### src/rtl/current_update.sv
// current_update: double-buffered neuron current store.
// Two banks of DEPTH x DATA_W words; a bank-select bit picks the "current"
// bank (read-only) and the other is the "next" bank (written during a timestep).
// swap toggles the select and clears the bank that becomes next.
// Optional feature: define CURRENT_UPDATE_ACCUM_EN to make next-bank writes
// saturating signed accumulates instead of overwrites.
module current_update #(
   parameter int unsigned TAG_W  = 1,
   parameter int unsigned DATA_W = 17
) (
   input  logic              clk,
   input  logic              asyn_reset,
   input  logic              swap,
   input  logic              i_next_write_en,
   input  logic [TAG_W-1:0]  i_next_write_tag,
   input  logic [DATA_W-1:0] i_next_write_value,
   input  logic [TAG_W-1:0]  i_read_tag,
   input  logic [TAG_W-1:0]  i_next_read_tag,
   output logic [DATA_W-1:0] i_read_value,
   output logic [DATA_W-1:0] i_next_read_value
);

   localparam int unsigned DEPTH = 2**TAG_W;

   typedef logic [DATA_W-1:0] word_t;

   word_t bank0_q [DEPTH];
   word_t bank1_q [DEPTH];
   word_t bank0_d [DEPTH];
   word_t bank1_d [DEPTH];
   logic  sel_q;
   logic  sel_d;
   word_t next_old;
   word_t next_new;

`ifdef CURRENT_UPDATE_ACCUM_EN
   localparam word_t SAT_MAX = {1'b0, {(DATA_W-1){1'b1}}};
   localparam word_t SAT_MIN = {1'b1, {(DATA_W-1){1'b0}}};

   // Signed add with clamping to the most positive / most negative word.
   function automatic word_t sat_add(input word_t a, input word_t b);
      logic [DATA_W:0] s;
      s = {a[DATA_W-1], a} + {b[DATA_W-1], b};
      if (s[DATA_W] != s[DATA_W-1]) begin
         return s[DATA_W] ? SAT_MIN : SAT_MAX;
      end
      return s[DATA_W-1:0];
   endfunction
`endif

   // Combinational reads: sel_q=0 means bank0 is current, bank1 is next.
   always_comb begin
      i_read_value      = '0;
      i_next_read_value = '0;
      if (sel_q) begin
         i_read_value      = bank1_q[i_read_tag];
         i_next_read_value = bank0_q[i_next_read_tag];
      end else begin
         i_read_value      = bank0_q[i_read_tag];
         i_next_read_value = bank1_q[i_next_read_tag];
      end
   end

   // Value to be stored into the addressed next-bank entry.
   always_comb begin
      next_old = sel_q ? bank0_q[i_next_write_tag] : bank1_q[i_next_write_tag];
`ifdef CURRENT_UPDATE_ACCUM_EN
      next_new = sat_add(next_old, i_next_write_value);
`else
      next_new = i_next_write_value;
`endif
   end

   // Next-state: write lands in the pre-swap next bank, then swap clears the
   // old current bank, so a same-edge write ends up visible as current.
   always_comb begin
      bank0_d = bank0_q;
      bank1_d = bank1_q;
      sel_d   = sel_q;
      if (i_next_write_en) begin
         if (sel_q) bank0_d[i_next_write_tag] = next_new;
         else       bank1_d[i_next_write_tag] = next_new;
      end
      if (swap) begin
         sel_d = ~sel_q;
         for (int unsigned i = 0; i < DEPTH; i++) begin
            if (sel_q) bank1_d[i] = '0;
            else       bank0_d[i] = '0;
         end
      end
   end

   // State registers with asynchronous clear of both banks and the select.
   always_ff @(posedge clk or posedge asyn_reset) begin
      if (asyn_reset) begin
         sel_q <= 1'b0;
         for (int unsigned i = 0; i < DEPTH; i++) begin
            bank0_q[i] <= '0;
            bank1_q[i] <= '0;
         end
      end else begin
         sel_q <= sel_d;
         for (int unsigned i = 0; i < DEPTH; i++) begin
            bank0_q[i] <= bank0_d[i];
            bank1_q[i] <= bank1_d[i];
         end
      end
   end

endmodule

### config.mk
export PLATFORM = ihp-sg13g2
export DESIGN_NAME = current_update
export DESIGN_NICKNAME = d
export VERILOG_FILES = /design/src/rtl/current_update.sv
export SDC_FILE = /design/constraint.sdc
export NUM_CORES = 1
export LEC_CHECK = 0
export ABC_AREA = 1
export BUFFER_PORTS_ARGS = -buffer_cell sg13g2_buf_2
export CORE_ASPECT_RATIO = 0.9
export CORE_MARGIN = 35
export CORE_UTILIZATION = 45
export DETAILED_ROUTE_END_ITERATION = 16
export PLACE_DENSITY = 0.65
export SETUP_SLACK_MARGIN = 0.3
export SYNTH_ARGS = -nofsm -noshare
export SYNTH_HDL_FRONTEND = slang
export SYNTH_SLANG_ARGS = --single-unit
### constraint.sdc
create_clock -name clk -period 2.12 [get_ports clk]
set_input_delay 0.424 -clock clk [delete_from_list [all_inputs] [get_ports clk]]
set_output_delay 0.424 -clock clk [all_outputs]
set_load 0.01 [all_outputs]
== Yosys cells after proc, flatten, opt, wreduce, memory -nomap -nowiden ==
Cells that the tools add are included.

* Register bits: 69
* Bits in latches: 0
* RAM bits: 0
* ROM bits: 0
* Bits of input ports: 24
* Output and inout port bits: 34
* Logic and storage cells: 42
* Memories kept: 0

* Add/sub/neg operators: 0
* $mul: 0
* Div/mod/pow operators: 0
* $lt $le $gt $ge: 4
* Equal/unequal tests: 0
* Shift-type cells: 0
* Muxes and demuxes: 28
* Bitwise logic cells: 4
* Reduce and logical (&&, ||, !) cells: 1

{| class="wikitable"
|+ Operators by type and width
! cell !! number
|-
| 17-bit 2-to-1 mux || 19
|-
| 34-bit 2-to-1 mux || 6
|-
| 34-bit bitwise mux || 2
|-
| 17-bit demux with 1-bit select || 1
|-
| 2-bit greater-or-equal comparator (second input constant) || 3
|-
| 1-bit NOT with 2-bit output || 3
|-
| 2-bit by 1-bit < comparator with 1-bit output (second input constant) || 1
|-
| 1-bit logical AND || 1
|-
| 1-bit NOT || 1
|}

== Logic depth before layout (Yosys ltp) ==
Gate-level depths: netlist (run 1).

* Word-level depth: 10
* Mapped depth: 7
* Mapped depth without buffers: 5

== Worst setup path before layout (run 1) ==
OpenSTA, ideal clock, no wires.

* Path type: input port to output port
* From: input i_next_read_tag
* To: output i_next_read_value[10]
* Arrival time: 875 ps
* Required time: 1696 ps
* Path slack: 821 ps
* Cell stages on the path: 4
* Buffers on the path: 2
* Cell sequence: buf_2 -> buf_1 -> a21oi_1 -> a22oi_1

* Cells in the longest elaborated chain, start to end: 5
* Elaborated cells between the ends (all ways): 8
* Classes of those cells: mux: 7; bitwise: 1

{| class="wikitable"
|+ Ends and longest elaborated chain
! what !! line !! RTL
|-
| start: declaration || 18 || <nowiki>input logic [TAG_W-1:0] i_next_read_tag,</nowiki>
|-
| 1-bit NOT with 2-bit output (implied by the code) * || 57, 60 ||
|-
| 17-bit 2-to-1 mux, on equally long branches (3 in a row) || 60, 57 ||
|-
| 17-bit 2-to-1 mux * || 55 || <nowiki>if (sel_q) begin</nowiki>
|-
| end: declaration || 20 || <nowiki>output logic [DATA_W-1:0] i_next_read_value</nowiki>
|}

Mark *: on every way between the ends. The rest lies on a longest branch, timed or not. The select of a mux whose other input is x is not followed.

== Final worst setup path (run 1) ==
* From: register sel_q
* To: output i_next_read_value[8]

* Cells in the longest elaborated chain, start to end: 1

{| class="wikitable"
|+ Ends and longest elaborated chain
! what !! line !! RTL
|-
| start: declaration || 31 || <nowiki>logic sel_q;</nowiki>
|-
| start signal: assignment || 102 || <nowiki>sel_q <= sel_d;</nowiki>
|-
| 17-bit 2-to-1 mux || 55 ||
|}

No other way between the ends.

==> results.txt, run 1 <==
----------------------------------------------------
[Drt]
  Post-DR vias/cell ... 5.900
  Total Wirelength ... 17.14 mm
  Number of detailed-route iterations in the first pass ... 5
  First-iteration detailed-routing DRC count ... 194
  Total number of vias ... 4006
  # DRC ... 0
  Count of antenna-violating nets left after detailed routing ... 0
  WL per Instance ... 25.25 um

[Clock network]
  Number of clock buffers inserted by TritonCTS ... 17
  Insertion delay to the later sink of the worst-skew pair ... 0.33 ns
  CTS tree ... done
  Clock transition at the registers of the reported paths ... 0.03 ns
  Maximum clock path buffer count ... 2
  Root cell of the clock tree ... sg13g2_buf_4
  CTS Sinks ... 69
  Number of setup buffers added after CTS ... 0
  H-tree levels ... 4

[Timing]
  Max-slew violation count ... 0
  Final number of hold-violating endpoints ... 0
  Max-fanout violation count ... 1
  Minimum period implied by the final worst setup slack ... 1.696 ns
  Headroom to the max-slew limit ... 82.44%
  Highest Clock Rate ... 589.7 MHz
  Clock Skews ... 0.002855 ns
  Number of failing setup endpoints in the final timing report ... 0
  Setup repair after global routing missed its margin ... no
  Setup Total Neg Slack ... 0 ns
  Actual slew at the worst max-slew pin ... 0.4402 ns
  Tcrit/Tclk final ... 79.99%

[Worst setup path]
  Biggest fanout along the worst timing path ... 8
  Type of destination of the critical path ... primary output
  Critical Path AT ... 1.27 ns
  Depth of the most critical reg-to-reg path ... 8
  Kind of critical path ... reg2out
  Critical R2R Capture ... bank0_q[9]
  Setup crit start kind ... flip-flop
  Crit path from ... sel_q
  Reg2reg setup slack ... 0.65 ns
  WP data required ... 1.70 ns
  Crit Reg-Reg Startpoint ... sel_q
  Endpoint of the worst setup timing path ... i_next_read_value[8]

[Power]
  Pwr dens ... 662.0 mW/mm^2
  Worst-case vdd ir drop ... 16770 uV
  Static power due to leakage ... 538.7 nW

[Finish]
  Final core utilization ... 51.40%
  Layout Nets ... 694
  Top library cells by usage in the layout, fill and taps aside ... sg13g2_nand2_1, sg13g2_nor2_1, sg13g2_a21oi_1, sg13g2_dfrbpq_1, sg13g2_buf_2
  Area growth from synthesis to layout ... 11.05%
  Ant diodes ... 0
  Commonest non-fill, non-tap cell in the layout ... sg13g2_nand2_1
  Share of post-route cells with drive strength above 1 ... 14.14%

[Outcome]
  Failing checks ... fanout limit
  Outcome ... complete, but fails checks

[Yosys]
  Fraction of the yosys area taken by sequential cells ... 43.99%
  Post-synth cell types ... 20
  Synth warn ... 1
  Netlist area before placement ... 0.007686 mm^2
  Avg Cell Area, Syn ... 13.44 um^2
  Syn nets ... 596
  Post-Syn Instances ... 572
  Flops & latches, synth ... 69

[Global route]
  Largest net degree at the start of global routing ... 17
  Total routing resource utilization after global routing ... 5.815%
  Antenna violations before repair ... 0
  Global-route wire length before repair ... 27.02 mm
  Overflow after GRT ... 0
  Via count of the first global-routing pass ... 4061

[Flow run]
  Number of maximum-capacitance constraint violations ... 0

[Die]
  Io pins ... 58
  Count of inserted tapcells ... 0
  Std cell rows ... 32
  Vertical die dimension ... 194.0 um
  Initial Util ... 46.28%
  Core area ... 0.01661 mm^2
  DIE AREA ... 0.04030 mm^2
  Horizontal die dimension ... 207.8 um

[Hold path]
  Hold path start ... swap
  Class of the worst hold path ... in2reg

[Place]
  # port buffers ... 57
  Detailed Place HPWL ... 13.51 mm
  Weighted congestion reported at the end of routability-driven placement ... 0.5062

----------------------------------------------------
==> stage by stage <==
step | hold slack [ns] | total power, mW | area [um^2] | std cells | worst slack, ns
global route | 0.2239 | 6.039 | 8535 | 679 | 0.3169
CTS | 0.2289 | 5.692 | 8524 | 679 | 0.3191
detailed placement | 0.3036 | 4.711 | 8067 | 651 | 0.4557
floorplan | 0.2864 | 4.071 | 7688 | 572 | 0.8212
finish | 0.2400 | 5.651 | 8535 | 679 | 0.4242
global placement | 0.3033 | 4.661 | 8067 | 651 | 0.4789
==> synth_stat cells <==
cell type	n	area [um^2]
sg13g2_buf_1	10	72.58
sg13g2_nand2_2	3	32.66
sg13g2_nor3_1	1	9.072
sg13g2_nand3_1	7	63.50
sg13g2_xor2_1	1	14.52
sg13g2_buf_16	1	45.36
sg13g2_o21ai_1	25	226.8
sg13g2_nand2b_1	22	199.6
sg13g2_a21oi_1	68	616.9
sg13g2_nor2_2	6	65.32
sg13g2_a22oi_1	34	368.9
sg13g2_inv_1	27	147.0
sg13g2_buf_8	11	259.5
sg13g2_nand2_1	184	1335
sg13g2_buf_4	9	130.6
sg13g2_nor2_1	72	522.5
sg13g2_inv_2	3	21.77
sg13g2_dfrbpq_1	69	3380
sg13g2_nor2b_1	5	45.36
sg13g2_buf_2	14	127.0
==> metal layers <==
layer / wire, um / track usage [%] / up-vias
Metal5: 7 / 0 / -
Metal4: 330 / 0 / 3
Metal3: 7884 / 9.757 / 74
Metal2: 8922 / 13.94 / 1828
Metal1: - / - / 2101
==> what timing repair did <==
item	in CTS	in global routing
endpoints found under the setup margin	8	8
gates resized for setup	3	4
hold buffers	0	0
gates cloned	0	0
==> logic make-up after synthesis <==
| family | Yosys count | synth area share (%) |
|---|---|---|
| buffers and inverters | 75 | 10.46 |
| flip-flops | 69 | 43.99 |
| XOR/XNOR | 1 | 0.1889 |
| AO/OA/AOI/OAI | 127 | 15.78 |
| AND/OR/NAND/NOR | 300 | 29.58 |
==> area by class of cell <==
type                       instances  area, um^2
inverter                          30       170.6
clock inverter                    11       59.88
clock buffer                      17       391.9
fill                            1021        8070
multi-input combinational        428        3502
timing repair buffer             124        1029
sequential                        69        3382
==> flip-flops by register name, summed over array words and instances (netlist names) <==
| register | count |
|---|---|
| sel_q | 1 |
| bank1_q | 34 |
| bank0_q | 34 |
==> report_power, final <==
part	switching (mW)	internal (mW)
Sequential	0.284	2.53
Clock	0.385	0.584
Combinational	1.07	0.792
==> worst min path at each step <==
stage	endpoint	slack [ns]	depth (start not counted)
4_1_cts	sel_q	0.23	2
5_1_grt	sel_q	0.22	2
3_5_place_dp	bank1_q[31]	0.30	2
2_1_floorplan	bank1_q[17]	0.29	2
3_3_place_gp	bank1_q[14]	0.30	2
6_report	sel_q	0.24	2
==> critical path, stage by stage (launching register included) <==
cell and delay, ns:
sg13g2_dfrbpq_2 0.22, sg13g2_inv_2 0.09, sg13g2_buf_1 0.13, sg13g2_buf_2 0.12, sg13g2_buf_4 0.12, sg13g2_a21oi_1 0.04
sg13g2_a22oi_1 0.10, sg13g2_buf_2 0.11
Power figures use the tool's default switching activity.
==> inputs of run 2 (changes only) <==
- PLACE_DENSITY: 0.65 -> 0.68
- clock period: 2.12 -> 1.4 ns (I/O delays scaled with it)
==> results.txt, run 2 (synthesized netlist as in run 1, its figures left out) <==
----------------------------------------------------
[Timing]
  Setup repair after global routing missed its margin ... yes
  Number of failing setup endpoints in the final timing report ... 0
  Final WS setup ... 0.08837 ns
  Max-fanout violation count ... 1
  Minimum period implied by the final worst setup slack ... 1.312 ns
  Highest Clock Rate ... 762.4 MHz
  Tcrit/Tclk final ... 93.69%
  Headroom to the max-slew limit ... 90.90%
  Max-slew violation count ... 0
  Setup Total Neg Slack ... 0 ns
  Actual slew at the worst max-slew pin ... 0.2282 ns
  Clock Skews ... 0.003242 ns
  Final number of hold-violating endpoints ... 0

[Finish]
  Registers with the most flip-flops ... bank0_q x34, bank1_q x34, sel_q x1
  Layout Cells excl Fill ... 694
  Share of post-route cells with drive strength above 1 ... 19.74%
  Area growth from synthesis to layout ... 16.55%
  Total of fill cells in the finished design ... 962
  Layout Nets ... 709
  Area of the multi-input gates ... 0.003529 mm^2
  Register cell area after layout ... 0.003382 mm^2
  Commonest non-fill, non-tap cell in the layout ... sg13g2_nand2_1
  Ant diodes ... 0
  Top library cells by usage in the layout, fill and taps aside ... sg13g2_nand2_1, sg13g2_buf_2, sg13g2_nor2_1

[Die]
  Initial Util ... 46.28%
  Vertical die dimension ... 194.0 um
  Std cell rows ... 32
  DIE AREA ... 0.04030 mm^2
  Core area ... 0.01661 mm^2
  Horizontal die dimension ... 207.8 um
  Count of inserted tapcells ... 0
  Io pins ... 58

[Worst setup path]
  Most frequent cell on the critical path ... sg13g2_buf_2
  WP data required ... 1.12 ns
  Setup crit start kind ... flip-flop
  Critical R2R Capture ... bank1_q[23]
  CP Cell Sequence ... inv_4 -> buf_2 -> a21oi_1 -> a22oi_1 -> buf_2
  Reg2reg setup slack ... 0.32 ns
  Cell at the slowest stage of the critical path ... sg13g2_dfrbpq_2
  Depth of the most critical reg-to-reg path ... 6
  Critical Path AT ... 1.03 ns
  Crit Reg-Reg Startpoint ... sel_q
  Biggest fanout along the worst timing path ... 7
  CP max stage delay ... 0.23 ns
  Type of destination of the critical path ... primary output
  Kind of critical path ... reg2out

[Global route]
  Largest net degree at the start of global routing ... 17
  Total routing resource utilization after global routing ... 5.988%
  Metal2 GRT Util ... 14.54%
  Antenna violations before repair ... 0
  Overflow after GRT ... 0
  Global-route wire length before repair ... 27.47 mm
  Via count of the first global-routing pass ... 4088
  Metal4 layer usage reported by global route ... 0.02201%
  Layer carrying the most global-route usage ... Metal2
  Metal3 routing resource usage after global routing ... 9.877%

[Hold path]
  Number of cells on the worst hold path ... 2
  Hold path start ... swap
  Class of the worst hold path ... in2reg
  Endpoint with the worst hold slack ... sel_q

[Power]
  Static power due to leakage ... 528.1 nW
  Pwr dens ... 995.6 mW/mm^2
  Internal cell power ... 6.165 mW
  P_sw ... 2.753 mW
  Worst-case vdd ir drop ... 25460 uV
  Register share of total power ... 48.0%
  Fraction of power consumed by combinational cells ... 35.5%
  Switching share of total power ... 30.87%
  Clk pwr share ... 16.5%

[Drt]
  Count of antenna-violating nets left after detailed routing ... 0
  Routed Metal3 length ... 8.111 mm
  Total number of vias ... 4150
  Number of detailed-route iterations in the first pass ... 4
  Routed length on Metal2 ... 9.262 mm
  # DRC ... 0
  Total length of routed Metal4 wires ... 528 um
  Total Wirelength ... 17.90 mm
  Post-DR vias/cell ... 5.980
  WL per Instance ... 25.79 um
  First-iteration detailed-routing DRC count ... 218

[Clock network]
  H-tree levels ... 4
  CTS Sinks ... 69
  Maximum clock path buffer count ... 2
  Clock transition at the registers of the reported paths ... 0.03 ns
  Hold buffer count at CTS ... 0
  Insertion delay to the later sink of the worst-skew pair ... 0.34 ns
  Number of clock buffers inserted by TritonCTS ... 17
  Root cell of the clock tree ... sg13g2_buf_4
  CTS tree ... done

[Outcome]
  Failing checks ... fanout limit
  Outcome ... complete, but fails checks

[Place]
  Weighted congestion reported at the end of routability-driven placement ... 0.5055
  # port buffers ... 57
  Number of placed instances with taps included ... 663
  Detailed Place HPWL ... 13.80 mm
  Worst Setup Slack post-DPL ... 0.1561 ns

[Flow run]
  Number of maximum-capacitance constraint violations ... 0

----------------------------------------------------
[run 2: worst max-delay path by stage]
| stage | end | slack (ns) | startpoint |
|---|---|---|---|
| 2_1_floorplan | bank0_q[0] | 0.31 | asyn_reset |
| 3_3_place_gp | i_next_read_value[6] | 0.19 | i_next_read_tag |
| 3_5_place_dp | i_next_read_value[10] | 0.16 | i_next_read_tag |
| 4_1_cts | i_next_read_value[10] | 0.07 | sel_q |
| 5_1_grt | i_next_read_value[4] | -0.002 | sel_q |
| 6_report | i_read_value[1] | 0.09 | sel_q |
[run 2: final cells by class]
class	instances	share of cell area, %
multi-input cells	428	39.40
repair buffers	139	15.86
flip-flops and latches	69	37.76
inverters	30	1.944
clock inverters	11	0.6684
clock buffers	17	4.375
[run 2: power by group through the flow]
| stage | logic [mW] | clock network [mW] | registers, mW |
|---|---|---|---|
| floorplan | 2.04 | 0 | 4.13 |
| global placement | 2.85 | 0 | 4.28 |
| detailed placement | 2.94 | 0 | 4.29 |
| CTS | 3.14 | 1.49 | 4.28 |
| global route | 3.54 | 1.58 | 4.35 |
| finish | 3.17 | 1.47 | 4.28 |
[run 2: metal layers]
metal	share of wire, %	vias up
Metal4	2.9	0
Metal3	45	115
Metal1	-	2129
Metal2	52	1906
Metal5	0	-
[run 2: repair_timing]
| action | CTS | global route |
|---|---|---|
| pin swaps | 4 | 1 |
| setup endpoints to repair | 34 | 54 |
| resized for setup | 28 | 9 |
| setup buffers | 2 | 1 |
[run 2: critical path: cells and delay by family, from the launching register on]
| kind | cells | cell delay (ns) |
|---|---|---|
| buffers and inverters | 3 | 0.30 |
| flip-flops | 1 | 0.23 |
| AO/OA/AOI/OAI | 2 | 0.17 |
[run 2: metrics by stage]
stage                     hold slack, ns  util [%]  area (um^2)  power [mW]
after floorplan                   0.2864         -         7688       6.164
after global placement            0.3034     50.05         8312       7.129
final                             0.1131     53.94         8958       8.919
after detailed placement          0.3030     50.05         8312       7.232
after global routing             0.07821     53.94         8958       9.465
after CTS                        0.09052     53.57         8896       8.902
==> inputs of run 3 (changes only) <==
- PLACE_DENSITY: 0.68 -> 0.76
==> results.txt, run 3 (synthesized netlist as in run 1, its figures left out) <==
----------------------------------------------------
[Timing]
  Max-slew violation count ... 0
  Minimum period implied by the final worst setup slack ... 1.333 ns
  Final number of hold-violating endpoints ... 0
  Tcrit/Tclk final ... 95.23%
  Final WS setup ... 0.06678 ns
  Highest Clock Rate ... 750.1 MHz
  Max-fanout violation count ... 1
  Setup Total Neg Slack ... 0 ns
  Clock Skews ... 0.005538 ns
  Headroom to the max-slew limit ... 90.15%
  Actual slew at the worst max-slew pin ... 0.2470 ns
  Number of failing setup endpoints in the final timing report ... 0
  Setup repair after global routing missed its margin ... yes
  Fin Hold WS ... 0.1215 ns

[Drt]
  Number of detailed-route iterations in the first pass ... 4
  WL per Instance ... 25.96 um
  First-iteration detailed-routing DRC count ... 189
  Total number of vias ... 4264
  Post-DR vias/cell ... 6.031
  Total Wirelength ... 18.35 mm
  Count of antenna-violating nets left after detailed routing ... 0
  # DRC ... 0

[Die]
  Core area ... 0.01661 mm^2
  Std cell rows ... 32
  Initial Util ... 46.28%
  Vertical die dimension ... 194.0 um
  Io pins ... 58
  Horizontal die dimension ... 207.8 um
  Count of inserted tapcells ... 0
  DIE AREA ... 0.04030 mm^2

[Clock network]
  Hold buffer count at CTS ... 0
  CTS tree ... done
  Insertion delay to the later sink of the worst-skew pair ... 0.34 ns
  CTS Sinks ... 69
  Maximum clock path buffer count ... 2
  H-tree levels ... 4
  Root cell of the clock tree ... sg13g2_buf_4
  Number of clock buffers inserted by TritonCTS ... 17
  Clock transition at the registers of the reported paths ... 0.03 ns

[Finish]
  Commonest non-fill, non-tap cell in the layout ... sg13g2_nand2_1
  Area growth from synthesis to layout ... 19.97%
  Total of fill cells in the finished design ... 950
  Layout Nets ... 722
  Ant diodes ... 0
  Top library cells by usage in the layout, fill and taps aside ... sg13g2_nand2_1, sg13g2_buf_2, sg13g2_nor2_1
  Registers with the most flip-flops ... bank0_q x34, bank1_q x34, sel_q x1
  Share of post-route cells with drive strength above 1 ... 21.36%

[Worst setup path]
  Biggest fanout along the worst timing path ... 8
  Setup crit start kind ... flip-flop
  Critical Path AT ... 1.05 ns
  Cell at the slowest stage of the critical path ... sg13g2_dfrbpq_2
  CP max stage delay ... 0.23 ns
  Type of destination of the critical path ... primary output
  Kind of critical path ... reg2out
  WP data required ... 1.12 ns
  CP Cell Sequence ... inv_4 -> buf_8 -> buf_16 -> a21oi_2 -> a22oi_1 -> buf_2
  Combined buffer and inverter count along the critical path ... 4
  Largest delay contributor family on the critical path ... buffers and inverters

[Power]
  P_sw ... 2.857 mW
  Overall power after layout ... 9.213 mW
  Static power due to leakage ... 515.2 nW
  Switching share of total power ... 31.01%
  Worst-case vdd ir drop ... 16990 uV
  Register share of total power ... 46.6%
  Clk pwr share ... 16.0%
  Internal cell power ... 6.355 mW
  Fraction of power consumed by combinational cells ... 37.4%
  Pwr dens ... 999.1 mW/mm^2

[Global route]
  Global-route wire length before repair ... 27.84 mm
  Overflow after GRT ... 0
  Layer carrying the most global-route usage ... Metal2
  Antenna violations before repair ... 0
  Largest net degree at the start of global routing ... 17
  Total routing resource utilization after global routing ... 6.082%
  Metal3 routing resource usage after global routing ... 9.990%
  Metal4 layer usage reported by global route ... 0.03302%
  Via count of the first global-routing pass ... 4169
  Metal2 GRT Util ... 14.82%

[Outcome]
  Outcome ... complete, but fails checks
  Failing checks ... fanout limit

[Place]
  Detailed Place HPWL ... 13.81 mm
  Worst Setup Slack post-DPL ... 0.09222 ns
  Weighted congestion reported at the end of routability-driven placement ... 0.5051
  # port buffers ... 57

[Flow run]
  Number of maximum-capacitance constraint violations ... 0

[Hold path]
  Class of the worst hold path ... in2reg

----------------------------------------------------
==> run 3: cell types whose count changed in the layout (fill, tap and decap cells not counted), sizes merged <==
cell,change
buf,+13
==> run 3: layout make-up <==
cell class                      instances  area, um^2  share of cell area (%)
Clock buffer                           17       391.9                   4.250
Clock inverter                         11       59.88                  0.6494
Inverter                               30       174.2                   1.889
Multi-Input combinational cell        428        3623                   39.30
Sequential cell                        69        3382                   36.68
Timing Repair Buffer                  152        1589                   17.24
==> run 3: power by group through the flow <==
stage / sequential [mW] / clock, mW / combinational (mW)
after floorplan: 4.13 / 0 / 2.04
after global placement: 4.26 / 0 / 2.83
after detailed placement: 4.28 / 0 / 2.92
after CTS: 4.28 / 1.49 / 3.29
after global routing: 4.36 / 1.57 / 3.82
final: 4.30 / 1.47 / 3.45
==> run 3: worst paths after layout <==
| kind | from | end | slack [ns] | depth (start not counted) |
|---|---|---|---|---|
| max in group asynchronous | asyn_reset | bank1_q[21] | 0.75 | 4 |
| min in group asynchronous | asyn_reset | bank0_q[29] | 0.22 | 2 |
| hold / removal | swap | sel_q | 0.12 | 2 |
| setup / recovery | sel_q | i_next_read_value[14] | 0.07 | 6 |
| setup reg to reg | sel_q | bank0_q[28] | 0.29 | 9 |
| hold reg to reg | bank1_q[33] | bank1_q[33] | 0.32 | 2 |
==> run 3: repair_timing <==
action / CTS / global route
pin swaps: 15 / 16
setup endpoints to repair: 52 / 75
gates resized for setup: 44 / 37
setup buffers: 7 / 9
==> run 3: metal layers <==
layer	up-vias	wire length, um	share of wire, %
Metal1	2156	-	-
Metal2	1948	9124	50
Metal3	154	8305	45
Metal4	6	902	4.9
Metal5	-	19	0.10
==> run 3: stage by stage <==
stage,utilization [%],std cells,area [um^2]
finish,55.53,707,9221
global route,55.53,707,9221
CTS,53.86,698,8943
detailed placement,49.20,663,8170
global placement,49.20,663,8170
floorplan,-,572,7688
